### src/rtl/br_redirect_ctrl.sv
// Branch redirect sequencer between the EXU branch unit and the IFU.
// Filters stale-epoch results, issues one redirect at a time and holds flush for a drain window.
module br_redirect_ctrl #(
   parameter int unsigned EPOCH_W      = 2,
   parameter int unsigned FLUSH_CYCLES = 2,
   parameter int unsigned CNT_W        = 32
) (
   input  logic               clk,
   input  logic               rst_n,
   input  logic               ex_valid,
   output logic               ex_ready,
   input  logic               ex_redirect,
   input  logic [63:0]        ex_target,
   input  logic [EPOCH_W-1:0] ex_epoch,
   output logic               ifu_redir_valid,
   input  logic               ifu_redir_ready,
   output logic [63:0]        ifu_redir_pc,
   output logic               flush,
   output logic [EPOCH_W-1:0] cur_epoch,
   output logic [CNT_W-1:0]   redirect_cnt,
   output logic [CNT_W-1:0]   stale_cnt
);

   localparam int unsigned DRAIN_W = 4;

   typedef enum logic [1:0] {
      IDLE  = 2'd0,
      REQ   = 2'd1,
      DRAIN = 2'd2
   } state_t;

   state_t             state;
   logic [DRAIN_W-1:0] drain_cnt;

   // EXU is only accepted while no redirect is in flight
   assign ex_ready = (state == IDLE);

   always_ff @(posedge clk or negedge rst_n) begin
      if (!rst_n) begin
         state           <= IDLE;
         drain_cnt       <= '0;
         cur_epoch       <= '0;
         ifu_redir_valid <= 1'b0;
         ifu_redir_pc    <= '0;
         flush           <= 1'b0;
         redirect_cnt    <= '0;
         stale_cnt       <= '0;
      end else begin
         case (state)
            IDLE: begin
               if (ex_valid) begin
                  if (ex_epoch != cur_epoch) begin
                     if (stale_cnt != '1) stale_cnt <= stale_cnt + CNT_W'(1);
                  end else if (ex_redirect) begin
                     ifu_redir_pc    <= ex_target & ~64'h1;
                     cur_epoch       <= cur_epoch + EPOCH_W'(1);
                     ifu_redir_valid <= 1'b1;
                     flush           <= 1'b1;
                     state           <= REQ;
                  end
               end
            end
            REQ: begin
               if (ifu_redir_ready) begin
                  if (redirect_cnt != '1) redirect_cnt <= redirect_cnt + CNT_W'(1);
                  ifu_redir_valid <= 1'b0;
                  drain_cnt       <= DRAIN_W'(FLUSH_CYCLES);
                  state           <= DRAIN;
               end
            end
            DRAIN: begin
               // flush is released on the last drain cycle's edge
               drain_cnt <= drain_cnt - DRAIN_W'(1);
               if (drain_cnt == DRAIN_W'(1)) begin
                  flush <= 1'b0;
                  state <= IDLE;
               end
            end
            default: begin
               ifu_redir_valid <= 1'b0;
               flush           <= 1'b0;
               state           <= IDLE;
            end
         endcase
      end
   end

endmodule

### config.mk
export PLATFORM = asap7
export DESIGN_NAME = br_redirect_ctrl
export DESIGN_NICKNAME = d
export VERILOG_FILES = /design/src/rtl/br_redirect_ctrl.sv
export SDC_FILE = /design/constraint.sdc
export NUM_CORES = 1
export LEC_CHECK = 0
export ABC_AREA = 1
export ABC_CLOCK_PERIOD_IN_PS = 575
export BUFFER_PORTS_ARGS = -buffer_cell BUFx4_ASAP7_75t_R
export CAP_MARGIN = 40
export CORE_MARGIN = 1
export CORE_UTILIZATION = 47
export CORNER = WC
export DETAILED_ROUTE_END_ITERATION = 6
export PLACE_DENSITY = 0.7
export REMOVE_ABC_BUFFERS = 1
export SLEW_MARGIN = 5
export SYNTH_ARGS = -nofsm -noshare
export SYNTH_HDL_FRONTEND = slang
export SYNTH_SLANG_ARGS = --single-unit
### constraint.sdc
# times in ps, capacitances in fF
create_clock -name clk -period 575 [get_ports clk]
set_clock_uncertainty 10 [all_clocks]
set_input_delay 57.5 -clock clk [delete_from_list [all_inputs] [get_ports clk]]
set_output_delay 57.5 -clock clk [all_outputs]
set_load 1 [all_outputs]
==> qor.yml, run 1 <==
place:
  portBuffers: 201
  place_hpwl_um: 1950
  postPlaceCellArea_sq_um: 149
  gp_congestion: 0.562
floorplan:
  num_rows: 58
  io_pins: 204
  core-area_sq_um: 249
  initial_core_util_pct: 48.1
  die_w_um: 18.0
  die_y_um: 18.0
  die_area_sq_um: 322
sta:
  clock.fmax_mhz: 1950
  min_period_over_period_pct: 89.1
  fin_crit_ps: 513
  setup_viol: 0
  maxSlewViolCount: 0
  hold_viol: 0
  worstMarginPinSlew_ps: 193
  whs_ps: 8.86
  rsz0062_at_grt: "no"
  slew-limit-headroom_pct: 39.6
grt:
  grt_max_degree: 82
  grt_pass1_vias: 8614
  grt_util_all_layers_pct: 10.0
  overflow: 0
  grt_pass1_wl_um: 4190
final_layout:
  fin_area_sq_um: 165
  diodes: 0
  fin_util_pct: 66.2
  areaGrowthSynthToFinish_pct: 37.6
  fillers: 1406
  drive_above_1_share_pct: 33.7
  fin_nets: 1460
cts:
  clock_latency_ps: 126
  clkSlewWorstSetupHoldPaths_ps: 24
  cts_max_level: 4
  cts_buffer_depth: 2
  cts_buffers: 17
  cts_setup_buffers: 0
  clock-sinks: 137
  cts_hold_buf: 133
  root_buffer: "BUFx4"
  tritoncts: "built"
drt:
  avgViaCountPerCell: 5.95
  drc: 0
  num_vias: 9027
  post_drt_wl_per_cell_um: 1.74
  ant_nets: 0
  wirelength_um: 2640
  drt-pass1-iter-count: 3
  drt_iter0_markers: 105
synth:
  synth-compound-area-share_pct: 14.3
  yosys_warnings: 1
  synthXorXnorAreaFrac_pct: 5.23
  synthTopCellsByArea: "DFFASRHQNx1 (43%), NOR2x1 (13%), NAND2x1 (9.7%)"
  synth_comb_area_leader: "simple AND/OR/NAND/NOR gates"
  synth_common_cells: "NOR2x1 (172), INVx1 (164), DFFASRHQNx1 (137), NAND2x1 (132), OAI21x1 (75)"
  ys_types: 26
  synthAdderAreaFrac_pct: 0
  syn-instance-count: 906
  synth_area_sq_um: 120
  yosysMostFrequentCell: "NOR2x1"
  synth_seq_cells: 137
  synth_top_cell_area_share_pct: 43.4
  synth-async-reset-ratio_pct: 100
  synth-seq-area-share_pct: 43.4
  synth_top_cell_by_area: "DFFASRHQNx1"
  avgSynthCellArea_sq_um: 0.132
  synth-simple-area-share_pct: 29.1
  synth_flop_cell: "DFFASRHQNx1"
worst_setup_path:
  reg2reg_slack_ps: 62
  crit_path_end_kind: "flop"
  required_ps: 654
  arrival_ps: 591
  rr_endpoint: "stale_cnt[4]"
  worstPathMaxFanout: 23
  crit_path_start_kind: "flop"
  r2r-start: "stale_cnt[16]"
  path_class: "reg2reg"
  reg2reg_depth: 8
run_status:
  status: "complete, no violations"
worst_hold_path:
  whs_path_depth: 5
  holdPathEnd: "flush"
  hp-start: "ex_redirect"
  hold_class: "in2reg"
power:
  p_leak_nw: 1800
  power_density_nw_per_um2: 6310
  peakVddDrop_v: 0.00395
run:
  maxCapViolations: 0
layout by cell type, fill, tap and decap left out, drive strengths merged, types with 5 or more instances in the layout:
cell       netlist  final
BUF             25    371
NOR2           176    176
INV            166    175
NAND2          149    149
DFFASRHQN      137    137
TIEHI            1    137
OAI21           75     75
AO21            73     73
XOR2            37     37
AND2            16     16
AOI21           13     13
AND3            10     10
NAND3            7      7
NOR3             6      6
OA21             5      5
metrics by stage:
step	TNS [ps]	power (mW)	worst slack [ps]	instances
6_report	0	1.04	62.4	1517
4_1_cts	0	1.04	65.2	1516
5_1_grt	0	1.08	40.8	1517
2_1_floorplan	-33337	0.647	-475	1017
3_5_place_dp	0	0.815	67.1	1352
3_3_place_gp	0	0.811	68.2	1352
cell families after synthesis:
kind of cell	after synthesis
and+or+nand+nor	371
buffers and inverters	191
AOI/OAI and AO/OA	166
DFF	137
xor gates and xnor gates	39
other	2
state kept, by name, summed over array words and instances (netlist names):
signal / flops
state: 2
redirect_cnt: 32
stale_cnt: 32
cur_epoch: 2
drain_cnt: 4
flush: 1
ifu_redir_pc: 63
ifu_redir_valid: 1
worst max-delay path: stages, from the launching register on:
cell,delay [ps]
DFFASRHQNx1,123
NOR2x1,46
NAND2x1,43
NOR2x1,45
NAND2x1,47
OAI21x1,25
BUFx5,66
OR2x2,50
AOI21x1,17
layout make-up:
type                            instances  area [sq um]  share of cell area (%)
Tap cell                              116          3.38                    2.05
Clock buffer                           18          3.57                    2.17
Multi-Input combinational cell        576          58.2                    35.3
Sequential cell                       137          51.9                    31.5
Inverter                              166          7.29                    4.43
Clock inverter                         13          2.20                    1.34
Timing Repair Buffer                  353          32.0                    19.5
Tie cell                              138          6.04                    3.67
per-layer routing:
metal	wire length [um]	vias up	track usage, %
M7	0	-	0
M4	211	161	2.86
M3	1370	469	21.7
M6	0	0	0
M5	132	0	3.10
M2	925	4842	21.3
M1	-	3555	-
worst max-delay path by stage:
stage / start / end / cells past startpoint
3_3_place_gp: redirect_cnt[25] / redirect_cnt[14] / 7
3_5_place_dp: redirect_cnt[25] / redirect_cnt[16] / 7
6_report: stale_cnt[16] / stale_cnt[4] / 8
5_1_grt: stale_cnt[16] / stale_cnt[4] / 8
4_1_cts: redirect_cnt[26] / redirect_cnt[16] / 7
2_1_floorplan: cur_epoch[1] / cur_epoch[0] / 5
power breakdown:
part / leakage (nW) / switching, mW / internal [mW] / total (mW)
clock network: 96.8 / 0.102 / 0.113 / 0.215
logic: 1380 / 0.194 / 0.255 / 0.450
registers: 315 / 0.0671 / 0.307 / 0.374
total: 1800 / 0.362 / 0.675 / 1.04
Power figures use the tool's default switching activity.
==> run 2, diff against run 1 <==
--- a/config.mk
+++ b/config.mk
@@ -13,6 +13,7 @@
 export CORE_UTILIZATION = 47
 export CORNER = WC
 export DETAILED_ROUTE_END_ITERATION = 6
+export GPL_TIMING_DRIVEN = 0
 export PLACE_DENSITY = 0.7
 export REMOVE_ABC_BUFFERS = 1
 export SLEW_MARGIN = 5
==> qor.yml, run 2 (synthesized netlist as in run 1, its figures left out) <==
run_status:
  status: "complete, no violations"
sta:
  setup_ws_ps: 14.8
  clock.fmax_mhz: 1790
  slew-limit-headroom_pct: 37.9
  setup_viol: 0
  min_period_over_period_pct: 97.4
  rsz0062_at_grt: "no"
  maxSlewViolCount: 0
  fin_crit_ps: 560
  hold_viol: 0
  setup_tns_ps: 0
  whs_ps: 6.09
  worstMarginPinSlew_ps: 199
grt:
  grt.busiest_layer: "M3"
  grt_pass1_wl_um: 4260
  grtUsagem3_pct: 21.9
  grt_util_all_layers_pct: 10.1
  overflow: 0
  gr-usage-m2_pct: 21.4
  grt_use_m4_pct: 2.79
  grt_max_degree: 54
  grt_pass1_vias: 8939
drt:
  avgViaCountPerCell: 5.90
  drt_iter0_markers: 146
  wl_m2_um: 946
  wirelength_um: 2650
  dr_wl_m4_um: 185
  drt-pass1-iter-count: 3
  post_drt_wl_per_cell_um: 1.73
  wl_m3_um: 1380
  num_vias: 9029
  ant_nets: 0
  drc: 0
worst_setup_path:
  crit_path_start: "stale_cnt[18]"
  slowest_delay_ps: 112
  required_ps: 656
  cp_cell_sequence: "NOR2x1 > NAND2x1 > NOR2x1 > NAND2x1 > OAI21x1 > BUFx6f > BUFx6f > BUFx6f > NAND2x1 > OA21x2"
  path_class: "reg2reg"
  slowest_stage: "DFFASRHQNx1"
  cp.depth: 10
  critical_path.top_delay_family: "simple AND/OR/NAND/NOR gates"
  worstPathMaxFanout: 6
  r2r-start: "stale_cnt[18]"
  crit_path_end_kind: "flop"
  crit_buf_inv: 3
  reg2reg_depth: 10
  arrival_ps: 641
  crit_path_start_kind: "flop"
final_layout:
  fin_nets: 1473
  diodes: 0
  layout_commonest_cell: "BUFx4"
  fillers: 1376
  register_area_sq_um: 51.9
  multi_input_area_sq_um: 58.2
  top_register: "ifu_redir_pc"
  fin_area_sq_um: 167
  top_regs: "ifu_redir_pc (63), redirect_cnt (32), stale_cnt (32)"
  areaGrowthSynthToFinish_pct: 40.0
  drive_above_1_share_pct: 34.4
  final_cell_mix: "BUFx4 (201), NOR2x1 (172), INVx1 (164)"
  largest_register_ffs: 63
  fin_util_pct: 67.3
cts:
  cts_max_level: 4
  clock_latency_ps: 125
  tritoncts: "built"
  clkSlewWorstSetupHoldPaths_ps: 24
  clock-sinks: 137
  root_buffer: "BUFx4"
  cts_buffer_depth: 2
  cts_buffers: 17
floorplan:
  core-area_sq_um: 249
  die_w_um: 18.0
  initial_core_util_pct: 48.1
  num_rows: 58
  io_pins: 204
  die_y_um: 18.0
  die_area_sq_um: 322
power:
  comb_power_share_pct: 44.5
  power_density_nw_per_um2: 6300
  sequentialPowerShare_pct: 35.6
  swShare_pct: 34.8
  p_leak_nw: 1920
  p_int_uw: 686
  peakVddDrop_v: 0.00399
  power.share.clock_pct: 19.9
  p_switching_uw: 367
worst_hold_path:
  hp-start: "ex_valid"
  hold_class: "in2reg"
  whs_path_depth: 4
place:
  postPlaceCellArea_sq_um: 152
  gp_congestion: 0.537
  portBuffers: 201
  dpl_worst_slack_ps: -32.7
  place_hpwl_um: 2030
run:
  maxCapViolations: 0
-- run 2: worst paths after layout --
kind,slack (ps),end
min in group asynchronous,13,ifu_redir_pc[2]
worst max register to register,15,stale_cnt[16]
worst max-delay path,15,stale_cnt[16]
worst min register to register,71,drain_cnt[2]
max in group asynchronous,473,stale_cnt[28]
worst min-delay path,6,flush
-- run 2: timing repair --
item,4_1_cts,5_1_grt
setup endpoints to repair,9,1
hold buffers,132,0
hold endpoints to repair,111,0
setup buffers,0,3
-- run 2: per-layer routing --
layer | vias to the layer above | part of all wire [%]
M1 | 3581 | -
M6 | 0 | 0
M5 | 0 | 5.2
M7 | - | 0
M3 | 448 | 52
M2 | 4839 | 36
M4 | 161 | 7.0
-- run 2: per-stage QoR --
step                      instances  power [mW]
after detailed placement       1364       0.835
after CTS                      1527        1.06
after global routing           1530        1.09
after floorplan                1017       0.647
after global placement         1334       0.824
final                          1530        1.05
-- run 2: cell type report --
class                      count  share of cell area [%]
sequential                   137                    31.0
tap                          116                    2.02
clock buffer                  17                    2.01
multi-input combinational    576                    34.8
inverter                     166                    4.37
tie                          138                    3.61
timing repair buffer         366                    21.1
clock inverter                14                    1.11
-- run 2: tightest hold or removal path, cell delays in order --
cell and delay [ps]:
BUFx4 28, AO21x1 25, AND3x1 37, OAI21x1 15
-- run 2: power by group through the flow --
stage                     sequential [mW]  clock, mW  combinational, mW
after floorplan                     0.370          0              0.277
after global placement              0.378          0              0.446
after detailed placement            0.379          0              0.456
after CTS                           0.375      0.213              0.471
after global routing                0.381      0.221              0.492
final                               0.375      0.210              0.469
==> run 3, diff against run 2 <==
--- a/config.mk
+++ b/config.mk
@@ -10,12 +10,13 @@
 export BUFFER_PORTS_ARGS = -buffer_cell BUFx4_ASAP7_75t_R
 export CAP_MARGIN = 40
 export CORE_MARGIN = 1
-export CORE_UTILIZATION = 47
+export CORE_UTILIZATION = 56
 export CORNER = WC
 export DETAILED_ROUTE_END_ITERATION = 6
 export GPL_TIMING_DRIVEN = 0
-export PLACE_DENSITY = 0.7
+export PLACE_DENSITY = 0.81
 export REMOVE_ABC_BUFFERS = 1
+export SETUP_SLACK_MARGIN = 15.0
 export SLEW_MARGIN = 5
 export SYNTH_ARGS = -nofsm -noshare
 export SYNTH_HDL_FRONTEND = slang
==> qor.yml, run 3 (synthesized netlist as in run 1, its figures left out) <==
grt:
  grt_util_all_layers_pct: 12.6
  grt_pass1_wl_um: 4510
  grt_pass1_vias: 8910
  overflow: 0
  grt_max_degree: 52
place:
  gp_congestion: 0.575
  place_inst: 1352
  portBuffers: 201
  dpl_worst_slack_ps: -19.5
  postPlaceCellArea_sq_um: 152
  place_hpwl_um: 1990
sta:
  maxSlewViolCount: 0
  min_period_over_period_pct: 94.5
  setup_ws_ps: 31.9
  slew-limit-headroom_pct: 40.9
  setup_viol: 0
  rsz0062_at_grt: "no"
  fin_crit_ps: 543
  hold_viol: 0
  clock.fmax_mhz: 1840
  worstMarginPinSlew_ps: 189
cts:
  cts_buffers: 17
  tritoncts: "built"
  root_buffer: "BUFx4"
  cts_buffer_depth: 2
  clock_latency_ps: 127
  clkSlewWorstSetupHoldPaths_ps: 27
  cts_max_level: 4
  clock-sinks: 137
floorplan:
  die_w_um: 16.6
  io_pins: 204
  initial_core_util_pct: 57.3
  die_y_um: 16.6
  core-area_sq_um: 209
  die_area_sq_um: 276
  num_rows: 53
final_layout:
  top_register: "ifu_redir_pc"
  diodes: 0
  fin_util_pct: 80.8
  fillers: 926
  top_regs: "ifu_redir_pc (63), redirect_cnt (32), stale_cnt (32)"
  areaGrowthSynthToFinish_pct: 40.9
  largest_register_ffs: 63
  fin_cells: 1519
  drive_above_1_share_pct: 34.4
  fin_nets: 1471
  final_cell_mix: "BUFx4 (201), NOR2x1 (171), INVx1 (164)"
  layout_commonest_cell: "BUFx4"
  fin_area_sq_um: 169
power:
  peakVddDrop_v: 0.00295
  sequentialPowerShare_pct: 34.8
  p_leak_nw: 1920
  p_int_uw: 693
  p_switching_uw: 389
  p_total_mw: 1.08
  power_density_nw_per_um2: 6430
  comb_power_share_pct: 44.1
  power.share.clock_pct: 21.1
  swShare_pct: 35.9
drt:
  drc: 0
  num_vias: 9366
  avgViaCountPerCell: 6.17
  ant_nets: 0
  drt_iter0_markers: 122
  post_drt_wl_per_cell_um: 1.87
  wirelength_um: 2850
  drt-pass1-iter-count: 4
worst_hold_path:
  hold_class: "in2async"
worst_setup_path:
  slowest_stage: "DFFASRHQNx1"
  crit_path_end_kind: "flop"
  worstPathMaxFanout: 8
  required_ps: 657
  arrival_ps: 625
  critical_path.top_delay_family: "simple AND/OR/NAND/NOR gates"
  path_class: "reg2reg"
  slowest_delay_ps: 122
  cp_cell_sequence: "NOR2x2 > NAND2x2 > NOR2x1 > NAND2x2 > NOR2x2 > AOI21x1 > BUFx6f > BUFx6f > NAND2x1 > NAND2x1"
  crit_buf_inv: 2
  crit_path_start_kind: "flop"
run_status:
  status: "complete, no violations"
run:
  maxCapViolations: 0
run 3: routing by layer:
metal / routed length, um / GRT usage (%) / up-vias / part of all wire (%)
M1: - / - / 3578 / -
M2: 907 / 25.5 / 4993 / 32
M3: 1540 / 28.2 / 631 / 54
M4: 258 / 3.28 / 164 / 9.1
M5: 140 / 4.22 / 0 / 4.9
M6: 0 / 0 / 0 / 0
M7: 0 / 0 / - / 0
run 3: final timing paths:
| check | end | startpoint | cells past startpoint | slack, ps |
|---|---|---|---|---|
| hold reg to reg | drain_cnt[2] | drain_cnt[2] | 1 | 74 |
| hold / removal | redirect_cnt[17] | rst_n | 5 | 7 |
| min in group clk | ifu_redir_pc[28] | ex_target[28] | 4 | 13 |
| max in group asynchronous | ifu_redir_pc[22] | rst_n | 6 | 426 |
| setup / recovery | redirect_cnt[5] | redirect_cnt[10] | 10 | 32 |
| setup reg to reg | redirect_cnt[5] | redirect_cnt[10] | 10 | 32 |
run 3: tightest hold or removal path: stages:
cell and delay, ps:
BUFx2 19, BUFx2 23, BUFx2 24, BUFx6f 23, BUFx24 36
run 3: per-stage QoR:
| step | hold slack, ps | TNS [ps] |
|---|---|---|
| global placement | 70.5 | -45591 |
| detailed placement | 62.2 | -139 |
| global route | 5.96 | 0 |
| floorplan | 19.3 | -33337 |
| finish | 6.81 | 0 |
| CTS | 0.599 | 0 |
run 3: final cells by class:
class | instances | area, sq um | area share, %
Clock buffer | 18 | 3.54 | 2.10
Clock inverter | 14 | 3.22 | 1.91
Inverter | 166 | 7.32 | 4.34
Multi-Input combinational cell | 576 | 58.3 | 34.6
Sequential cell | 137 | 51.9 | 30.8
Tap cell | 106 | 3.09 | 1.83
Tie cell | 138 | 6.04 | 3.58
Timing Repair Buffer | 364 | 35.1 | 20.8
run 3: what timing repair did:
| item | 4_1_cts | 5_1_grt |
|---|---|---|
| pin swaps | 0 | 1 |
| hold endpoints to repair | 113 | 1 |
| setup endpoints to repair | 11 | 6 |
| hold buffers | 132 | 1 |
| cloned | 0 | 0 |
| setup buffers | 0 | 2 |
run 3: power groups by stage:
stage	Combinational (mW)	Sequential, mW	Clock (mW)
floorplan	0.277	0.370	0
global placement	0.445	0.377	0
detailed placement	0.454	0.378	0
CTS	0.470	0.375	0.229
global route	0.497	0.382	0.237
finish	0.478	0.377	0.229
